==> src/rtl/imm_extend_slice_if.sv <==
// Valid/ready bus between the immediate extender slice and its producer/consumer.
// The slice uses the slave modport; the environment drives through master.
interface imm_extend_slice_if #(
    parameter int unsigned IN_W  = 16,
    parameter int unsigned OUT_W = 32
);
    logic             in_valid;
    logic             in_ready;
    logic [IN_W-1:0]  in_data;
    logic [1:0]       in_mode;
    logic             out_valid;
    logic             out_ready;
    logic [OUT_W-1:0] out_data;

    modport slave (
        input  in_valid, in_data, in_mode, out_ready,
        output in_ready, out_valid, out_data
    );

    modport master (
        output in_valid, in_data, in_mode, out_ready,
        input  in_ready, out_valid, out_data
    );
endinterface

==> src/rtl/imm_extend_slice.sv <==
// Immediate extender (zero/sign/upper/replicate) behind a valid/ready slice with skid buffer.
// Optional macro EXT_REPL_EN enables mode 11 bit-replicate; otherwise mode 11 zero-extends.
module imm_extend_slice #(
    parameter int unsigned IN_W  = 16,
    parameter int unsigned OUT_W = 32
) (
    input  logic                clk,
    input  logic                rst_n,
    imm_extend_slice_if.slave   bus
);

    localparam int unsigned PAD = OUT_W - IN_W;
    localparam logic [OUT_W-1:0] HI_MASK = {OUT_W{1'b1}} << IN_W;

    localparam logic [1:0] S_EMPTY = 2'd0;
    localparam logic [1:0] S_ONE   = 2'd1;
    localparam logic [1:0] S_FULL  = 2'd2;

    logic [1:0]       r_state;
    logic [1:0]       w_state_nxt;
    logic             r_out_valid;
    logic             r_in_ready;
    logic [OUT_W-1:0] r_out_data;
    logic [OUT_W-1:0] r_skid_data;
    logic [OUT_W-1:0] w_ext;
    logic             w_accept;
    logic             w_emit;
    logic             w_load_out;
    logic             w_load_skid;
    logic             w_skid_to_out;

    assign w_accept = bus.in_valid & r_in_ready;
    assign w_emit   = r_out_valid & bus.out_ready;

    // Extension happens before storage so both registers hold finished words.
    always_comb begin
        w_ext = OUT_W'(bus.in_data);
        case (bus.in_mode)
            2'b00: w_ext = OUT_W'(bus.in_data);
            2'b01: w_ext = OUT_W'(bus.in_data) | (bus.in_data[IN_W-1] ? HI_MASK : '0);
            2'b10: w_ext = OUT_W'(bus.in_data) << PAD;
            2'b11: begin
`ifdef EXT_REPL_EN
                w_ext = {OUT_W{bus.in_data[0]}};
`else
                w_ext = OUT_W'(bus.in_data);
`endif
            end
            default: w_ext = OUT_W'(bus.in_data);
        endcase
    end

    always_ff @(posedge clk or negedge rst_n) begin
        if (!rst_n) begin
            r_state <= S_EMPTY;
        end else begin
            r_state <= w_state_nxt;
        end
    end

    // Next state and datapath steering; FULL never accepts since in_ready is low there.
    always_comb begin
        w_state_nxt   = r_state;
        w_load_out    = 1'b0;
        w_load_skid   = 1'b0;
        w_skid_to_out = 1'b0;
        case (r_state)
            S_EMPTY: begin
                if (w_accept) begin
                    w_state_nxt = S_ONE;
                    w_load_out  = 1'b1;
                end
            end
            S_ONE: begin
                if (w_accept && w_emit) begin
                    w_load_out = 1'b1;
                end else if (w_accept) begin
                    w_state_nxt = S_FULL;
                    w_load_skid = 1'b1;
                end else if (w_emit) begin
                    w_state_nxt = S_EMPTY;
                end
            end
            S_FULL: begin
                if (w_emit) begin
                    w_state_nxt   = S_ONE;
                    w_skid_to_out = 1'b1;
                end
            end
            default: w_state_nxt = S_EMPTY;
        endcase
    end

    always_ff @(posedge clk or negedge rst_n) begin
        if (!rst_n) begin
            r_out_valid <= 1'b0;
            r_in_ready  <= 1'b1;
            r_out_data  <= '0;
            r_skid_data <= '0;
        end else begin
            r_out_valid <= (w_state_nxt != S_EMPTY);
            r_in_ready  <= (w_state_nxt != S_FULL);
            if (w_load_out) begin
                r_out_data <= w_ext;
            end else if (w_skid_to_out) begin
                r_out_data <= r_skid_data;
            end
            if (w_load_skid) begin
                r_skid_data <= w_ext;
            end
        end
    end

    assign bus.in_ready  = r_in_ready;
    assign bus.out_valid = r_out_valid;
    assign bus.out_data  = r_out_data;

endmodule

==> src/flat_wrapper.sv <==
// flat-port wrapper written by rule: the top's interface ports become plain ports
module imm_extend_slice_flat 
#(
    parameter int unsigned IN_W  = 16,
    parameter int unsigned OUT_W = 32
)
  (clk, rst_n, bus_in_valid, bus_in_data, bus_in_mode, bus_out_ready, bus_in_ready, bus_out_valid, bus_out_data);
  imm_extend_slice_if #(.IN_W(IN_W), .OUT_W(OUT_W)) bus_i ();
  input  logic clk;
  input  logic rst_n;
  input wire logic [$bits(bus_i.in_valid)-1:0] bus_in_valid;
  input wire logic [$bits(bus_i.in_data)-1:0] bus_in_data;
  input wire logic [$bits(bus_i.in_mode)-1:0] bus_in_mode;
  input wire logic [$bits(bus_i.out_ready)-1:0] bus_out_ready;
  output wire logic [$bits(bus_i.in_ready)-1:0] bus_in_ready;
  output wire logic [$bits(bus_i.out_valid)-1:0] bus_out_valid;
  output wire logic [$bits(bus_i.out_data)-1:0] bus_out_data;
  assign bus_i.in_valid = bus_in_valid;
  assign bus_i.in_data = bus_in_data;
  assign bus_i.in_mode = bus_in_mode;
  assign bus_i.out_ready = bus_out_ready;
  assign bus_in_ready = bus_i.in_ready;
  assign bus_out_valid = bus_i.out_valid;
  assign bus_out_data = bus_i.out_data;
  imm_extend_slice #(.IN_W(IN_W), .OUT_W(OUT_W)) u_core (.clk(clk), .rst_n(rst_n), .bus(bus_i));
endmodule
==> config.mk <==
export PLATFORM = ihp-sg13g2
export DESIGN_NAME = imm_extend_slice_flat
export DESIGN_NICKNAME = d
export VERILOG_FILES = /design/src/rtl/imm_extend_slice_if.sv /design/src/rtl/imm_extend_slice.sv /design/src/flat_wrapper.sv
export SDC_FILE = /design/constraint.sdc
export NUM_CORES = 1
export LEC_CHECK = 0
export BUFFER_PORTS_ARGS = -buffer_cell sg13g2_buf_1
export CORE_AREA = 18 18 155 158
export CTS_CLUSTER_SIZE = 7
export DETAILED_ROUTE_END_ITERATION = 8
export DIE_AREA = 0 0 173 176
export PLACE_DENSITY = 0.55
export SYNTH_ARGS = -nofsm -noshare
export SYNTH_HDL_FRONTEND = slang
export SYNTH_SLANG_ARGS = --single-unit
==> constraint.sdc <==
create_clock -name clk -period 2.2 [get_ports clk]
set_input_delay 0.22 -clock clk [delete_from_list [all_inputs] [get_ports clk]]
set_output_delay 0.22 -clock clk [all_outputs]
set_load 0.02 [all_outputs]
# == Word level (Yosys, flattened, before mapping) ==
# Index checks and enable logic that the tools add are counted.
# classes
n_eq_ne,6
mux,17
n_bitwise,3
reduce_logical,6
# ops
cell,count
$mux W32,3
$pmux W32 S3,1
$or A16 B32 Y32,1
$mux W2,5
$eq A2 B2 Y1 const B,3
$mux W1,6
$pmux W2 S3,1
$eq A2 B1 Y1 const B,2
$logic_not A2 Y1,2
$reduce_bool A2 Y1,2
$and A1 B1 Y1,2
$ne A2 B2 Y1 const B,1
$pmux W1 S2,1
$reduce_or A2 Y1,1
$logic_and A1 B1 Y1,1
# word_totals
register_bits,68
inputBits,22
out_inout_bits,34
wordCells,37

# == Logic depth before layout (Yosys ltp) ==
# logic_depth
depth_word,6
mapped_depth,6
mapped_depth_nobuf,4

# == Least setup slack after synthesis ==
# No wires, ideal clock.
# synth_path
path_type,register to register
start,"register u_core.r_out_valid, in the netlist u_core.bus.out_valid"
end,"register u_core.r_out_data[10], in the netlist u_core.bus.out_data[10]"
setup_ps,138
t_arrival_ps,782
t_required_ps,2062
setup_slack_ps,1279
stages_incl_launch_ff,7
path_buffers,2
synth_period_minus_slack_ps,921
cell_sequence,dfrbpq_1 nand2_1 nand2_1 and2_1 buf_1 buf_2 a221oi_1
# synth_via
elab_chain_cells,5
word_cells_on_any_way,8
cone_classes,5 x mux; 1 x bitwise; 2 x reduce/logical
# synth_rtl
item,line,source
start: declaration,imm_extend_slice.sv:21,logic r_out_valid;
start signal: assignment,imm_extend_slice.sv:101,r_out_valid <= (w_state_nxt != S_EMPTY);
$and A1 B1 Y1 *,imm_extend_slice.sv:33,assign w_emit = r_out_valid & bus.out_ready;
$logic_and A1 B1 Y1,imm_extend_slice.sv:75,if (w_accept && w_emit) begin
$mux W1,imm_extend_slice.sv:75,
$pmux W1 S2,imm_extend_slice.sv:67,case (r_state)
$mux W32 or $reduce_bool A2 Y1 (tied branches),-,
end signal: assignment,imm_extend_slice.sv:104,r_out_data <= w_ext;
end signal: assignment,imm_extend_slice.sv:106,r_out_data <= r_skid_data;
end: declaration,imm_extend_slice.sv:23,logic [OUT_W-1:0] r_out_data;
# Mark *: on every way between the ends. The rest lies on a longest branch, timed or not.
# A chain may end at the register's enable or synchronous reset.

# == Worst setup path in the final report ==
# layout_path
start,register u_core.r_state[1]
end,"register u_core.r_out_data[25], in the netlist u_core.bus.out_data[25]"
# layout_via
elab_chain_cells,3
word_cells_on_any_way,7
cone_classes,2 x eq/ne; 3 x mux; 2 x reduce/logical
# layout_rtl
item,line,source
start: declaration,imm_extend_slice.sv:19,logic [1:0] r_state;
start signal: assignment,imm_extend_slice.sv:57,r_state <= w_state_nxt;
$eq A2 B1 Y1 (tied with other cells),imm_extend_slice.sv:67,
$pmux W1 S2 or $mux W1 (tied branches),imm_extend_slice.sv:67,
$mux W32 or $reduce_bool A2 Y1 (tied branches),-,
# Parallel ways exist; a longest one is shown, timed or not.

==> summary by stage <==
Run status
The run finished, with violations left. The checks that failed: fanout limit.

Drt
The total number of vias is 2471. The detailed router finished its first iteration with 90 violations. The post-detailed-route count of antenna-violating nets is 0. After detailed routing, the Metal3 layer carries 5370 um of wire.

The post-detailed-route via-to-cell ratio is 5.94. The detailed-routed wire length on Metal4 is 144 um. The Metal2 wire length is 5730 um. The overall routed net length is 11200 um. The first TritonRoute pass finished after 4 iterations.

For this run, design rule violations remaining after detail routing come to 0. Dividing the detail-routed wire length by the instance count gives 27.0 um.

Final layout
The finished cells cover 6440 sq um. The final layout contains 428 nets. Registers take 3330 sq um. Counting the fill cells in the layout gives 1205. Relative to the synthesized area, the layout overhead comes to 17.7%.

In the final layout, the multi-input gates occupy 1750 sq um. The number of antenna diodes in the final layout is 0. Cells with a size suffix above 1 make up 5.29% of the layout.

Floorplanning
After floorplanning, the core was sized to cover 18600 sq um. 56 I/O pins were placed. Measured along the y axis, the die boundary spans 176 um. The initial standard-cell utilization of the core is 29.5%. The die width is 173 um. The flow inserted 0 tap cells.

The floorplan has 36 rows. The full die area is 30400 sq um.

Setup path
Data on the critical path arrives at its endpoint at 1550 ps. The sort of element at the end of the critical path is a flop. On the worst path, the slowest cell contributes a delay of 260 ps.

Traced cell by cell, the critical path runs through nor2b_1 > nand2_1 > buf_1 > buf_1 > nor2_1 > a221oi_1. The worst setup path is launched from a flop. In this design, the critical path's most frequently occurring cell is sg13g2_buf_1.

For this design, the slowest cell found on the critical path is sg13g2_nand2_1. STA puts the critical path data required time at 2400 ps. The worst setup path is of the reg2reg kind. The highest fanout seen on the critical path is 8.

STA
The number of max-fanout violations in the final report is 1. The transition time at the pin with the least slew margin is 326 ps. The final count of hold timing violations came to 0. The relative slew slack is 87.0%.

Setup violations remaining at the end of the flow were counted as 0. The final cycle utilization of the critical path is 61.3%. The final worst hold slack is 87.6 ps.

Setup repair after global routing left no endpoint under its margin. The final number of max-transition violations is 0. Derived from the worst setup path, the maximum achievable clock frequency is 742 MHz. The smallest clock period supported by the final layout is computed as 1350 ps. The sum of negative setup slack is 0 ps. The clock skew after layout is 3.91 ps.

Synthesis
The area share of the largest cell type after synthesis is 60.9%. Synthesis produced a netlist whose cell count is 309. For this run, the number of Yosys warnings is 1.

Sorting the synthesized cells by area gives the leading types as sg13g2_dfrbpq_1 61%, sg13g2_a221oi_1 8.5%, sg13g2_nand2_1 6.9%. Sequential elements use 60.9% of the synthesized area. Averaged over all synthesized cells, the footprint is 17.7 sq um. The flip-flop and latch count after synthesis is 68. The number of nets in the synthesized netlist is 331.

The biggest area contributor in the post-synthesis netlist is sg13g2_dfrbpq_1. Summing every instance area after synthesis gives 5470 sq um. The number of unique standard cell types used by synthesis is 20.

Placed design
The congestion estimate from routability-driven global placement came to 0.493. The HPWL after detailed placement is 8860 um. The cell area after placement is 5980 sq um. In this run the tool buffered the top-level ports with 55 buffer cells.

CTS
The tree built by TritonCTS fans out to 68 sinks. The root buffer selected by CTS is sg13g2_buf_4. The number of levels the H-tree was split into is 4. Once the clock tree was built, the setup fixing pass inserted 0 buffers.

The quantity of hold-fixing buffers added after cts is 0. TritonCTS built the clock tree. For the worst-skew pair, the clock arrives at the later sink with an insertion delay of 330 ps.

The clock-pin slew of the registers on the worst-case setup and hold paths is 30 ps. The count of instances resized after the clock tree is built is 0. The number of buffers created by CTS is 17. The deepest clock path buffer count is 2.

Global route
The number of global-route vias before repair is 2659. The initial antenna violation count was 0. The global-route congestion overflow total is 0. The first global-routing pass estimated 17700 um of wire.

The combined global-route utilization of all metal layers is 5.25%. Entering global routing, the biggest net connects 17 pins.

Min path
The tightest min-delay check is of the in2reg type.

Power and ir drop
The static leakage is 786 nW. IR analysis of the VDD net gives a maximum drop of 15.4 mV. The power density of the placed cells is 745 nW/um^2.

Flow run
The tool flagged a number of max-cap violations equal to 0.
[final cells by class]
class	instances	share of cell area, %
Clock buffer	17	6.08
Clock inverter	12	1.01
Inverter	34	2.87
Multi-Input combinational cell	187	27.2
Sequential cell	68	51.7
Timing Repair Buffer	98	11.1
[cell usage after synthesis, drive strengths merged]
cell type	count
inv	34
a21oi	14
nor2b	4
nand2	52
o21ai	36
and2	6
nor2	32
dfrbpq	68
nand4	1
nor4	2
or3	2
a22oi	2
nand2b	3
a221oi	32
xnor2	1
buf	20
[cell families after synthesis]
logic type             Yosys count  share of synthesized area (%)
buffers and inverters           54                           7.06
AND/OR/NAND/NOR                102                           14.6
flip-flops                      68                           60.9
XOR/XNOR                         1                          0.265
AO/OA/AOI/OAI                   84                           17.2
[worst max-delay path, delay by kind of cell (launching register included)]
kind            cells  cell delay [ps]
buf+inv             2              400
compound gates      1               50
flops               1              250
simple gates        3              530
[routing by layer]
layer | vias to the layer above | global-route usage (%) | share of wire [%]
Metal1 | 1313 | - | -
Metal2 | 1129 | 12.5 | 51
Metal3 | 29 | 8.95 | 48
Metal5 | - | 0 | 0
Metal4 | 0 | 0 | 1.3
[cells in the final DEF, fill, tap and decap left out]
cell type,n
sg13g2_buf_1,97
sg13g2_dfrbpq_1,68
sg13g2_nand2_1,52
sg13g2_inv_1,46
sg13g2_o21ai_1,36
sg13g2_a221oi_1,32
sg13g2_nor2_1,31
sg13g2_buf_8,16
sg13g2_a21oi_1,14
sg13g2_and2_1,6
sg13g2_nand2b_1,3
sg13g2_nor2b_2,3
sg13g2_a22oi_1,2
sg13g2_nor4_1,2
sg13g2_or3_1,2
sg13g2_nand4_1,1
sg13g2_xnor2_1,1
sg13g2_nor2b_1,1
sg13g2_nor2_2,1
sg13g2_buf_4,1
sg13g2_buf_2,1
[worst paths after layout]
check	from	to	slack, ps	cells after the start
max in group asynchronous	rst_n	u_core.bus.out_data[29]	1490	3
setup / recovery	u_core.r_state[1]	u_core.bus.out_data[25]	850	6
hold reg to reg	u_core.r_skid_data[12]	u_core.r_skid_data[12]	280	2
min in group asynchronous	rst_n	u_core.r_skid_data[22]	220	1
hold / removal	bus_in_data[14]	u_core.r_skid_data[14]	90	3
setup reg to reg	u_core.r_state[1]	u_core.bus.out_data[25]	850	6
[stage by stage]
stage	total power, W	cells	worst slack (ps)	util, %
detailed placement	0.00392	387	792	32.3
floorplan	0.00349	309	1280	-
global placement	0.00391	387	846	32.3
global route	0.00509	416	704	34.7
CTS	0.00485	416	853	34.7
finish	0.00480	416	852	34.7
[where the power goes]
part           internal, W  switching (W)
registers          0.00252       0.000193
clock network     0.000564       0.000354
logic             0.000429       0.000735
[registers in the layout (all words and copies together), names as in the netlist]
register and cells:
u_core.r_state 2, u_core.r_skid_data 32, u_core.bus.in_ready 1, u_core.bus.out_data 32, u_core.bus.out_valid 1
Power figures use the tool's default switching activity.
